### src/rtl/adc_channel_averager.sv
// adc_channel_averager: per-channel power-of-two window mean of ADC samples, with an Avalon-MM read slave
module adc_channel_averager #(
  parameter int NUM_CH   = 8,
  parameter int LOG2_AVG = 4
) (
  input  logic        clk_clk,
  input  logic        reset_reset,
  input  logic        response_valid,
  input  logic [4:0]  response_channel,
  input  logic [11:0] response_data,
  input  logic        response_startofpacket,
  input  logic        response_endofpacket,
  output logic        avg_valid,
  output logic [4:0]  avg_channel,
  output logic [11:0] avg_data,
  input  logic [3:0]  avs_address,
  input  logic        avs_read,
  output logic [15:0] avs_readdata,
  output logic        avs_readdatavalid
);
  localparam int AW = 12 + LOG2_AVG;
  logic [AW-1:0]       acc_q [NUM_CH];
  logic [AW-1:0]       acc_d [NUM_CH];
  logic [LOG2_AVG-1:0] cnt_q [NUM_CH];
  logic [LOG2_AVG-1:0] cnt_d [NUM_CH];
  logic [11:0]         res_q [NUM_CH];
  logic [11:0]         res_d [NUM_CH];
  logic [NUM_CH-1:0]   fresh_q, fresh_d;
  logic [7:0]          drop_q, drop_d;
  logic                avg_valid_q, avg_valid_d;
  logic [4:0]          avg_channel_q, avg_channel_d;
  logic [11:0]         avg_data_q, avg_data_d;
  logic [15:0]         rdata_q, rdata_d;
  logic                rdv_q, rdv_d;
  logic                unused_sop_eop;
  assign unused_sop_eop = response_startofpacket ^ response_endofpacket;
  // Reads sample the _q state, so a colliding update is invisible to that read and its set beats the read's clear.
  always_comb begin
    acc_d = acc_q;
    cnt_d = cnt_q;
    res_d = res_q;
    fresh_d = fresh_q;
    avg_valid_d = 1'b0;
    avg_channel_d = avg_channel_q;
    avg_data_d = avg_data_q;
    rdv_d = avs_read;
    rdata_d = !avs_read ? rdata_q : avs_address == 4'hf ? {8'h00, drop_q} : 16'h0000;
    drop_d = (response_valid && response_channel >= 5'(NUM_CH) && drop_q != 8'hff) ? drop_q + 8'd1 : drop_q;
    for (int c = 0; c < NUM_CH; c++) begin
      if (avs_read && avs_address == 4'(c)) begin
        rdata_d = {fresh_q[c], 3'b000, res_q[c]};
        fresh_d[c] = 1'b0;
      end
      if (response_valid && response_channel == 5'(c)) begin
        acc_d[c] = acc_q[c] + AW'(response_data);
        if (cnt_q[c] == '1) begin
          res_d[c] = 12'(acc_d[c] >> LOG2_AVG);
          fresh_d[c] = 1'b1;
          acc_d[c] = '0;
          cnt_d[c] = '0;
          avg_valid_d = 1'b1;
          avg_channel_d = response_channel;
          avg_data_d = res_d[c];
        end else begin
          cnt_d[c] = cnt_q[c] + LOG2_AVG'(1);
        end
      end
    end
  end
  always_ff @(posedge clk_clk) begin
    if (reset_reset) begin
      for (int c = 0; c < NUM_CH; c++) begin
        acc_q[c] <= '0;
        cnt_q[c] <= '0;
        res_q[c] <= '0;
      end
      fresh_q <= '0;
      drop_q <= '0;
      avg_valid_q <= 1'b0;
      avg_channel_q <= '0;
      avg_data_q <= '0;
      rdata_q <= '0;
      rdv_q <= 1'b0;
    end else begin
      acc_q <= acc_d;
      cnt_q <= cnt_d;
      res_q <= res_d;
      fresh_q <= fresh_d;
      drop_q <= drop_d;
      avg_valid_q <= avg_valid_d;
      avg_channel_q <= avg_channel_d;
      avg_data_q <= avg_data_d;
      rdata_q <= rdata_d;
      rdv_q <= rdv_d;
    end
  end
  assign avg_valid = avg_valid_q;
  assign avg_channel = avg_channel_q;
  assign avg_data = avg_data_q;
  assign avs_readdata = rdata_q;
  assign avs_readdatavalid = rdv_q;
endmodule

### config.mk
export PLATFORM = asap7
export DESIGN_NAME = adc_channel_averager
export DESIGN_NICKNAME = d
export VERILOG_FILES = /design/src/rtl/adc_channel_averager.sv
export SDC_FILE = /design/constraint.sdc
export NUM_CORES = 1
export LEC_CHECK = 0
export ABC_AREA = 0
export BUFFER_PORTS_ARGS = -buffer_cell BUFx2_ASAP7_75t_R
export CELL_PAD_IN_SITES_DETAIL_PLACEMENT = 1
export CELL_PAD_IN_SITES_GLOBAL_PLACEMENT = 2
export CORE_ASPECT_RATIO = 0.6
export CORE_MARGIN = 0.5
export CORE_UTILIZATION = 41
export CORNER = WC
export CTS_CLUSTER_SIZE = 25
export DETAILED_ROUTE_END_ITERATION = 10
export PLACE_DENSITY_LB_ADDON = 0.1
export SYNTH_ARGS = -nofsm -noshare
export SYNTH_HDL_FRONTEND = slang
export SYNTH_SLANG_ARGS = --single-unit
### constraint.sdc
# times in ps, capacitances in fF
create_clock -name clk_clk -period 1040 [get_ports clk_clk]
set_clock_uncertainty 20 [all_clocks]
set_input_delay 104 -clock clk_clk [delete_from_list [all_inputs] [get_ports clk_clk]]
set_output_delay 104 -clock clk_clk [all_outputs]
set_load 1 [all_outputs]
# Word-level counts from Yosys, hierarchy flattened
# Cells that the tools add are included.
word_totals:
  wordCells: 202
  output_inout_bits: 35
  ff_bits: 307
  input_bits: 27
op_classes:
  n_eq_ne: 24
  reduce_logical: 30
  order_cmp: 1
  mux: 98
  n_addsub: 17
op_table:
  columns: ["operator", "count"]
  rows:
  - ["$mux W16", 17]
  - ["$mux W12", 16]
  - ["$add A16 B12 Y16", 8]
  - ["$mux W5", 16]
  - ["$mux W1", 40]
  - ["$eq A4 B4 Y1 const B", 9]
  - ["$add A4 B1 Y4 const B", 8]
  - ["$mux W4", 8]
  - ["$eq A5 B3 Y1 const B", 4]
  - ["$logic_and A1 B1 Y1", 18]
  - ["$eq A4 B3 Y1 const B", 4]
  - ["$reduce_and A2 Y1", 8]
  - ["$eq A5 B2 Y1 const B", 2]
  - ["$reduce_bool A9 Y1", 1]
  - ["$reduce_or A9 Y1", 1]
  - ["$add A8 B1 Y8 const B", 1]
  - ["$eq A4 B2 Y1 const B", 2]
  - ["$mux W8", 1]
  - ["$ne A8 B8 Y1 const B", 1]
  - ["$eq A5 B1 Y1 const B", 1]
  - ["$ge A5 B4 Y1 const B", 1]
  - ["$logic_not A5 Y1", 1]
  - ["$eq A4 B1 Y1 const B", 1]
  - ["$logic_not A4 Y1", 1]

# Longest topological paths before layout
# Gate-level depths: netlist of the first run.
depth:
  word_depth: 17
  mapped_depth: 20
  mapped_depth_nobuf: 17

# Worst setup path after synthesis of the first run
# Ideal clock, no wire load.
synth_path:
  path_type: "input to register"
  start: "in response_data[2]"
  end: "reg res_q[10] in the netlist's numbering"
  arrival_ps: 831.0
  stages: 20
  path_slack_ps: 161.4
  t_required_ps: 992.4
  cell_sequence: "BUFx6f > INVx4 > BUFx6f > NAND2x1 > OA21x2 > MAJx2 > AO21x1 > BUFx2 > FAx1 > MAJx2 > MAJx2 > MAJx2 > MAJx2 > MAJx2 > MAJx2 > OR3x1 > XNOR2x2 > NAND2x1 > OA211x2 > BUFx2"
synth_between:
  elab_chain_cells: 1
synth_lines:
  columns: ["element", "line", "rtl"]
  rows:
  - ["start: declaration", "10", "input logic [11:0] response_data,"]
  - ["$add A16 B12 Y16", "55", "acc_d[c] = acc_q[c] + AW'(response_data);"]
  - ["end signal: assignment", "87", "res_q <= res_d;"]
  - ["end: declaration", "26", "logic [11:0] res_q [NUM_CH];"]
# Every way passes these cells.
# A chain may end at the register's enable or synchronous reset.

# Worst setup path in the final report of the first run
layout_path:
  start: "reg acc_q[112] in the netlist's numbering"
  end: "reg avg_data_q[7] (netlist: avg_data[7])"
layout_between:
  elab_chain_cells: 17
layout_lines:
  columns: ["element", "line", "rtl"]
  rows:
  - ["start: declaration", "22", "logic [AW-1:0] acc_q [NUM_CH];"]
  - ["start signal: indexed assignment", "73", "acc_q[c] <= '0;"]
  - ["start signal: assignment", "85", "acc_q <= acc_d;"]
  - ["$add A16 B12 Y16 *", "55", null]
  - ["$mux W12 *", "56", "if (cnt_q[c] == '1) begin"]
  - ["$mux W12 *", "54", "if (response_valid && response_channel == 5'(c)) begin"]
  - ["$mux W12", "56", null]
  - ["$mux W12 *", "54", null]
  - ["$mux W12", "56", null]
  - ["$mux W12 *", "54", null]
  - ["$mux W12", "56", null]
  - ["$mux W12 *", "54", null]
  - ["$mux W12", "56", null]
  - ["$mux W12 *", "54", null]
  - ["$mux W12", "56", null]
  - ["$mux W12 *", "54", null]
  - ["$mux W12", "56", null]
  - ["$mux W12 *", "54", null]
  - ["$mux W12", "56", null]
  - ["$mux W12 *", "54", null]
  - ["end signal: assignment", "92", "avg_data_q <= avg_data_d;"]
  - ["end: declaration", "32", "logic [11:0] avg_data_q, avg_data_d;"]
# Every way passes the cells marked *; elsewhere a longest branch is shown, timed or not.

==> impl_metrics.ini, run 1 <==
[status]
status = completed

[drt]
drt-m2-wl_mm = 3.68
drt_iter0_drc = 424
vias = 20500
vias_per_cell = 8.63
m3WireLength_mm = 3.41
drt-total-wl_mm = 8.00
drc = 0
wl_per_cell_um = 3.37
antenna_left = 0
firstDrtPassIters = 4
dr_wl_m4_um = 822

[critical_path]
path_buf_inv = 3
crit_fanout = 4
critical_path.most_common_cell = AO221x1
critPathCaptureType = register
cp-start-kind = register
crit_slowest_cell = DFFHQNx1
required_ps = 1125
cpPeakStageDelay_ps = 82
crit_chain = INVx1 > AND2x2 > FAx1 > INVx1 > FAx1 > INVx1 > MAJx2 > AO221x1 > NAND2x1 > AO221x1 > AOI221x1 > OR4x1 > AO221x1 > AO221x1 > OA211x2 > OR3x1 > AOI21x1
crit_type = reg -> reg
critical-path-top-delay-family = compound AO/OA/AOI/OAI gates
arrival_ps = 968

[global_routing]
gr-total-overflow = 0
grt_pass1_wl_mm = 11.4
grt_max_degree = 70
track_usage = 0.125
grt_pass1_vias = 17800

[layout]
fin_nets = 2218
final_layout_size_suffix_gt1_frac = 0.388
design_area_um2 = 291
diodes = 0
syn_to_final_growth_pct = 2.56

[placement]
gp_congestion = 0.601
placed_area_um2 = 283
hpwl_mm = 6.15
place_ws_ps = 86.4
numPortBuffers = 56

[floorplanning]
ios = 62
die_h_um = 21.4
core_um2 = 687
rows = 75
start_util = 0.414
die_w_um = 35.0
die_area_um2 = 748

[pwr]
p_total_mw = 0.557
netSwitchingFraction = 0.249
p_leak_nw = 3930
pwr-share-comb = 0.101
internal_power_mw = 0.414
ir_drop_uv = 1010
p_clk_frac = 0.402
cellPowerDensity_nw_per_um2 = 1910
seqPwrFrac = 0.497
p_sw_mw = 0.139

[clock_network]
post-cts-setup-buffer-count = 0
clkSinkCount = 304
cts_inserted_buffers = 19
path_clk_slew_ps = 24
cts_tree = built
insertion_delay_ps = 133
cts-resized-gates = 0
root_buffer = BUFx8
clk_path_buf_depth = 3
h-tree-depth = 1

[sta]
hold_slack_ps = 27.7
hold_viol = 0
fmax_mhz = 1130
setup_viol = 0
max_slew_margin = 0.248
setup_ws_ps = 156
tightest_slew_ps = 241
finalCritPeriodShare = 0.850
drv_slew = 0
setup-tns-final_ps = 0
layout_min_cycle_time_ps = 884
grt_setup_unrepaired = false

[yosys]
post-synth-top-area-cell = DFFHQNx1
syn_inst = 2236
synth_top_area_frac = 0.312
synth-main-ff-cell = DFFHQNx1
synth-seq-cells = 304
synth_cell_types = 46
syn_avg_cell_area_um2 = 0.127
netlist_area_um2 = 284
synth.most_common_cell = DFFHQNx1
yosysSeqAreaShare = 0.312
synth_common_cells = DFFHQNx1, INVx1, BUFx2
yosys_warnings = 1
async_flop_share = 0
synthTopCellsByArea = DFFHQNx1, XNOR2x2, AND2x2, OA21x2, BUFx2

[min_path]
hold_class = in -> reg

[run]
maxCapViolations = 0
flip-flops by register name, summed over array words and instances (netlist names):
signal and count:
avg_channel 5, avs_readdatavalid 1, avg_data 12, res_q 96
avg_valid 1, cnt_q 32, drop_q 8, avs_readdata 13
fresh_q 8, acc_q 128
path summary, 6_finish.rpt:
kind | start | end | slack, ps | cells past startpoint
hold / removal | reset_reset | acc_q[47] | 28 | 3
setup reg to reg | acc_q[112] | avg_data[7] | 156 | 17
setup / recovery | acc_q[112] | avg_data[7] | 156 | 17
hold reg to reg | cnt_q[15] | cnt_q[15] | 58 | 1
layer usage:
metal  track usage  part of all wire  up-vias
M6               0                 0        0
M1               -                 -     7484
M2           0.339              0.46    11900
M5          0.0112             0.012        0
M4          0.0416              0.10       93
M7               0                 0        -
M3           0.223              0.43     1009
cells by family after synthesis:
kind of cell | count (synthesis) | share of synthesized area
xor+xnor | 169 | 0.0955
simple gates | 691 | 0.217
other cells | 1 | 0.000154
flops | 304 | 0.312
compound gates | 592 | 0.251
fa+ha+maj | 84 | 0.0426
buf+inv | 395 | 0.0815
cells in the final DEF (no fill, tap or decap), types with 12 or more instances in the layout:
cell type  Yosys  routed
OR4x1         19      19
MAJx2         69      69
OA21x2       120     120
OA222x2       15      15
OA211x2       86      86
NOR2x1       120     120
OAI22x1       45      45
AO221x1       25      25
OR3x1         88      88
AND3x1        81      81
INVx1        207     206
AOI21x1       43      43
BUFx16f        0      16
OR2x2         62      62
AND2x2       160     160
FAx1          15      15
OA22x2        20      20
XOR2x2        52      52
OAI21x1       16      16
AO21x1       109     109
NAND2x1      133     133
DFFHQNx1     304     304
AND4x1        12      12
AOI211x1      26      26
AO32x1        25      25
BUFx2        163      93
XNOR2x2      114     114
AO22x1        37      37
power by group through the flow:
stage / sequential (mW) / clock [mW] / combinational, mW
after floorplan: 0.286 / 0 / 0.0459
after global placement: 0.286 / 0 / 0.0556
after detailed placement: 0.286 / 0 / 0.0560
after CTS: 0.277 / 0.226 / 0.0562
after global routing: 0.277 / 0.235 / 0.0585
final: 0.277 / 0.224 / 0.0561
through the flow:
stage	instances	utilization
after detailed placement	2342	0.413
after CTS	2376	0.424
after global placement	2342	0.413
final	2377	0.424
after floorplan	2238	-
after global routing	2377	0.424
layout make-up:
type                            instances  area [um^2]
Clock buffer                           28         7.39
Clock inverter                          6        0.539
Fill cell                            4120          395
Inverter                              213         9.48
Multi-Input combinational cell       1536          172
Sequential cell                       304         88.6
Tap cell                              188         5.48
Tie cell                                3        0.131
Timing Repair Buffer                   99         7.44
timing repair:
item | 4_1_cts | 5_1_grt
hold buffers | 0 | 1
endpoints found under the setup margin | 0 | 0
hold endpoints to repair | 0 | 1
worst min-delay path, cell delays in order:
cell and delay, ps:
BUFx2 21, BUFx6f 48, AOI21x1 25
Power figures use the tool's default switching activity.
==> run 2: changes to the inputs <==
--- a/config.mk
+++ b/config.mk
@@ -11,7 +11,7 @@
 export CELL_PAD_IN_SITES_GLOBAL_PLACEMENT = 2
 export CORE_ASPECT_RATIO = 0.6
 export CORE_MARGIN = 0.5
-export CORE_UTILIZATION = 41
+export CORE_UTILIZATION = 38
 export CORNER = WC
 export CTS_CLUSTER_SIZE = 25
 export DETAILED_ROUTE_END_ITERATION = 10
==> constraint.sdc (replaced) <==
# times in ps, capacitances in fF
create_clock -name clk_clk -period 805 [get_ports clk_clk]
set_clock_uncertainty 20 [all_clocks]
set_input_delay 80.5 -clock clk_clk [delete_from_list [all_inputs] [get_ports clk_clk]]
set_output_delay 80.5 -clock clk_clk [all_outputs]
set_load 1 [all_outputs]
==> impl_metrics.ini, run 2 (synthesis gave the netlist of run 1 again) <==
[status]
status = finished, violations left
violations = setup timing

[global_routing]
grt_use_m2 = 0.345
grt_max_degree = 44
grt_pass1_wl_mm = 12.0
gr-total-overflow = 0
grt.m3_usage = 0.217
grt_pass1_vias = 18600
gr-usage-m4 = 0.0374
top_usage_layer = M2
track_usage = 0.124

[critical_path]
arrival_ps = 904
crit_chain = INVx1 > AND2x4 > FAx1 > INVx1 > FAx1 > INVx1 > MAJx2 > AO221x1 > NAND2x1 > AO221x1 > AOI221x1 > OR4x1 > AO221x1 > AO221x1 > OA211x2 > OR3x1 > AOI21x1
worstRegToRegCells = 17
reg2reg_to = avg_data[7]
r2r_slack_ps = -14
crit_slowest_cell = DFFHQNx1
critical_path.most_common_cell = AO221x1
required_ps = 890
crit_type = reg -> reg
crit_fanout = 4
cp-start-kind = register
cpPeakStageDelay_ps = 81
critPathCaptureType = register
reg2reg_from = acc_q[112]

[placement]
place_ws_ps = -71.2
hpwl_mm = 6.56
gp_congestion = 0.602
placed_area_um2 = 294
numPortBuffers = 56

[clock_network]
cts_inserted_buffers = 19
cts_tree = built
path_clk_slew_ps = 24
root_buffer = BUFx8
insertion_delay_ps = 135
clk_path_buf_depth = 3
h-tree-depth = 1
clkSinkCount = 304

[pwr]
p_leak_nw = 4200
ir_drop_uv = 1270
cellPowerDensity_nw_per_um2 = 2380

[drt]
antenna_left = 0
drc = 0
vias_per_cell = 8.48
firstDrtPassIters = 5
dr_wl_m4_um = 785
m3WireLength_mm = 3.55
vias = 21400
drt-m2-wl_mm = 4.06
drt-total-wl_mm = 8.49
wl_per_cell_um = 3.36
drt_iter0_drc = 463

[sta]
hold_viol = 0
max_slew_margin = 0.302
drv_slew = 0
setup_ws_ps = -14.0
layout_min_cycle_time_ps = 819
tightest_slew_ps = 223
grt_setup_unrepaired = true
finalCritPeriodShare = 1.02
setup_viol = 4
fmax_mhz = 1220

[layout]
design_area_um2 = 303
fin_nets = 2364
layout_commonest_cell = DFFHQNx1
top_register = acc_q
multi_input_area_um2 = 173
syn_to_final_growth_pct = 6.74
diodes = 0
fin_util = 0.408
fill_cells = 4505
layout_common_cells = DFFHQNx1, BUFx2, INVx1
final_layout_size_suffix_gt1_frac = 0.428
seqCellArea_um2 = 88.6
largest_register_ffs = 128
reg_top3 = acc_q x128, res_q x96, cnt_q x32

[floorplanning]
rows = 78
start_util = 0.383
die_w_um = 36.3
die_area_um2 = 805
ios = 62
die_h_um = 22.2
core_um2 = 743

[min_path]
holdCritStartpoint = reset_reset
hold_class = in -> reg
hold_path_end = avs_readdata[11]
whs_path_depth = 3

[run]
maxCapViolations = 0
[run 2: cell count changes in the layout (fill, tap and decap cells not counted), moves of 2 or more]
cell | before | now
AO21x1 | 109 | 107
BUFx2 | 93 | 216
BUFx6f | 1 | 9
AND2x2 | 160 | 158
AO21x2 | 1 | 3
BUFx5 | 2 | 7
BUFx3 | 4 | 15
BUFx10 | 1 | 4
AND2x4 | 1 | 3
BUFx4f | 5 | 1
[run 2: how the worst max path moves through the flow]
stage,startpoint,endpoint,cells after the start
CTS,acc_q[112],avg_data[7],17
global route,acc_q[112],avg_data[7],17
finish,acc_q[112],avg_data[7],17
floorplan,acc_q[0],res_q[10],19
detailed placement,response_data[0],avg_data[7],17
global placement,response_data[0],avg_data[7],17
[run 2: timing repair]
item                                    4_1_cts  5_1_grt
pin swaps                                    13       19
setup buffers                                 7       10
hold buffers                                  2        0
resized for setup                             0        7
endpoints found under the hold margin        17        0
endpoints found under the setup margin        7       12
[run 2: area by class of cell]
| type | instances | area share |
|---|---|---|
| clock inverter | 5 | 0.00154 |
| sequential | 304 | 0.292 |
| inverter | 213 | 0.0315 |
| tie | 3 | 0.000433 |
| clock buffer | 27 | 0.0236 |
| multi-input combinational | 1536 | 0.569 |
| tap | 196 | 0.0188 |
| timing repair buffer | 245 | 0.0628 |
[run 2: report_power, final]
| part | internal (mW) | switching (mW) |
|---|---|---|
| clock | 0.149 | 0.136 |
| sequential | 0.355 | 0.00181 |
| combinational | 0.0306 | 0.0440 |
[run 2: metrics by stage]
| step | TNS (ps) | hold slack, ps | total power [mW] | std cells |
|---|---|---|---|---|
| floorplan | -116 | 54.5 | 0.428 | 2238 |
| global placement | -740 | 57.6 | 0.446 | 2479 |
| detailed placement | -839 | 58.3 | 0.447 | 2479 |
| CTS | -24.5 | 0.614 | 0.724 | 2520 |
| global route | -205 | 4.88 | 0.738 | 2529 |
| finish | -32.2 | 12.3 | 0.721 | 2529 |
[run 2: layer usage]
metal / vias up / share of wire
M1: 7771 / -
M2: 12500 / 0.48
M3: 1091 / 0.42
M4: 101 / 0.092
M5: 0 / 0.012
M6: 0 / 0
M7: - / 0
[run 2: worst max-delay path: cells and delay by family (launching register included)]
kind,cells,cell delay [ps]
AOI/OAI and AO/OA,7,319
and+or+nand+nor,4,168
buffers and inverters,3,78
DFF,1,81
adders and majority gates,3,126
==> run 3: changes to the inputs <==
==> constraint.sdc (replaced) <==
# times in ps, capacitances in fF
create_clock -name clk_clk -period 805 [get_ports clk_clk]
set_clock_uncertainty 20 [all_clocks]
set_input_delay 241.5 -clock clk_clk [delete_from_list [all_inputs] [get_ports clk_clk]]
set_output_delay 241.5 -clock clk_clk [all_outputs]
set_load 1 [all_outputs]
==> impl_metrics.ini, run 3 (synthesis gave the netlist of run 1 again) <==
[layout]
layout_common_cells = BUFx2, DFFHQNx1, INVx1
layout_commonest_cell = BUFx2
fin_nets = 2592
final_cell_count_no_fill = 2758
design_area_um2 = 324
diodes = 0
syn_to_final_growth_pct = 14.1
top_register = acc_q
seqCellArea_um2 = 88.6
reg_top3 = acc_q x128, res_q x96, cnt_q x32
final_layout_size_suffix_gt1_frac = 0.482
fin_util = 0.436
largest_register_ffs = 128
fill_cells = 4688
multi_input_area_um2 = 173

[drt]
drt_iter0_drc = 550
firstDrtPassIters = 4
vias_per_cell = 8.11
drc = 0
drt-total-wl_mm = 8.79
wl_per_cell_um = 3.19
vias = 22400
antenna_left = 0

[min_path]
hold_class = reg -> reg

[sta]
fmax_mhz = 1160
finalCritPeriodShare = 1.07
setup_viol = 28
grt_setup_unrepaired = true
setup-tns-final_ps = -709
layout_min_cycle_time_ps = 861
tightest_slew_ps = 211
hold_viol = 0
setup_ws_ps = -55.8
drv_slew = 0
max_slew_margin = 0.342
hold_slack_ps = 57.4

[floorplanning]
core_um2 = 743
die_area_um2 = 805
ios = 62
die_w_um = 36.3
start_util = 0.383
rows = 78
die_h_um = 22.2

[clock_network]
insertion_delay_ps = 131
cts_tree = built
clkSinkCount = 304
cts_inserted_buffers = 19
path_clk_slew_ps = 23
root_buffer = BUFx8
postCtsHoldBufs = 0
h-tree-depth = 1
clk_path_buf_depth = 3

[placement]
numPortBuffers = 56
placed_area_um2 = 312
hpwl_mm = 7.04
gp_congestion = 0.613
place_ws_ps = -239
dpl.cell_count = 2698

[critical_path]
cpPeakStageDelay_ps = 66
critical_path.most_common_cell = AO221x1
cp-start-kind = input pin
reg2reg_from = acc_q[112]
crit_chain = BUFx12f > AND2x4 > FAx1 > INVx1 > FAx1 > INVx1 > MAJx2 > AO221x1 > NAND2x1 > AO221x1 > BUFx3 > AND5x1 > OR4x1 > AO221x1 > AO221x1 > OA211x2 > OR3x1 > AOI21x1
crit_fanout = 4
required_ps = 885
cp-endpoint = avg_data[7]
crit_slowest_cell = OR4x1
crit_type = in -> reg
arrival_ps = 941
r2r_slack_ps = -28
cp-startpoint = response_data[0]
critPathCaptureType = register
worstRegToRegCells = 18
reg2reg_to = avg_data[7]

[status]
status = finished, violations left
violations = setup timing

[pwr]
cellPowerDensity_nw_per_um2 = 2380
p_total_mw = 0.771
p_leak_nw = 4620
ir_drop_uv = 1770

[global_routing]
grt_pass1_wl_mm = 12.5
grt_max_degree = 50
gr-total-overflow = 0
track_usage = 0.129
grt_pass1_vias = 19700

[run]
maxCapViolations = 0
-- run 3: layer usage --
layer,track usage,vias to the layer above,routed length [um]
M3,0.234,1127,3770
M4,0.0419,114,886
M2,0.344,12900,3990
M7,0,-,0
M1,-,8228,-
M6,0,0,5
M5,0.0128,2,126
-- run 3: timing repair --
item	4_1_cts	5_1_grt
gates resized for setup	18	18
pin swaps	33	42
setup endpoints to repair	40	28
endpoints found under the hold margin	0	0
setup buffers	14	14
gates cloned	0	0
-- run 3: worst min path at each step --
stage	slack, ps	to	cells after the start	startpoint
floorplan	55	cnt_q[15]	1	cnt_q[15]
global placement	57	cnt_q[3]	1	cnt_q[3]
detailed placement	58	cnt_q[15]	1	cnt_q[15]
CTS	58	cnt_q[3]	1	cnt_q[3]
finish	57	cnt_q[3]	1	cnt_q[3]
global route	60	cnt_q[3]	1	cnt_q[3]
-- run 3: final cells by class --
class,instances,area share
Tie cell,3,0.000405
Inverter,213,0.0295
Clock inverter,2,0.00130
Multi-Input combinational cell,1536,0.534
Clock buffer,31,0.0277
Tap cell,196,0.0176
Timing Repair Buffer,473,0.116
Sequential cell,304,0.273
-- run 3: report_power, final --
| group | switching, mW | internal, mW |
|---|---|---|
| sequential | 0.00186 | 0.355 |
| combinational | 0.0465 | 0.0391 |
| clock | 0.137 | 0.187 |
-- run 3: worst max-delay path, delay by kind of cell --
family / cells / cell delay [ps]
buffers and inverters: 4 / 104
and+or+nand+nor: 5 / 198
adders and majority gates: 3 / 101
AOI/OAI and AO/OA: 6 / 289
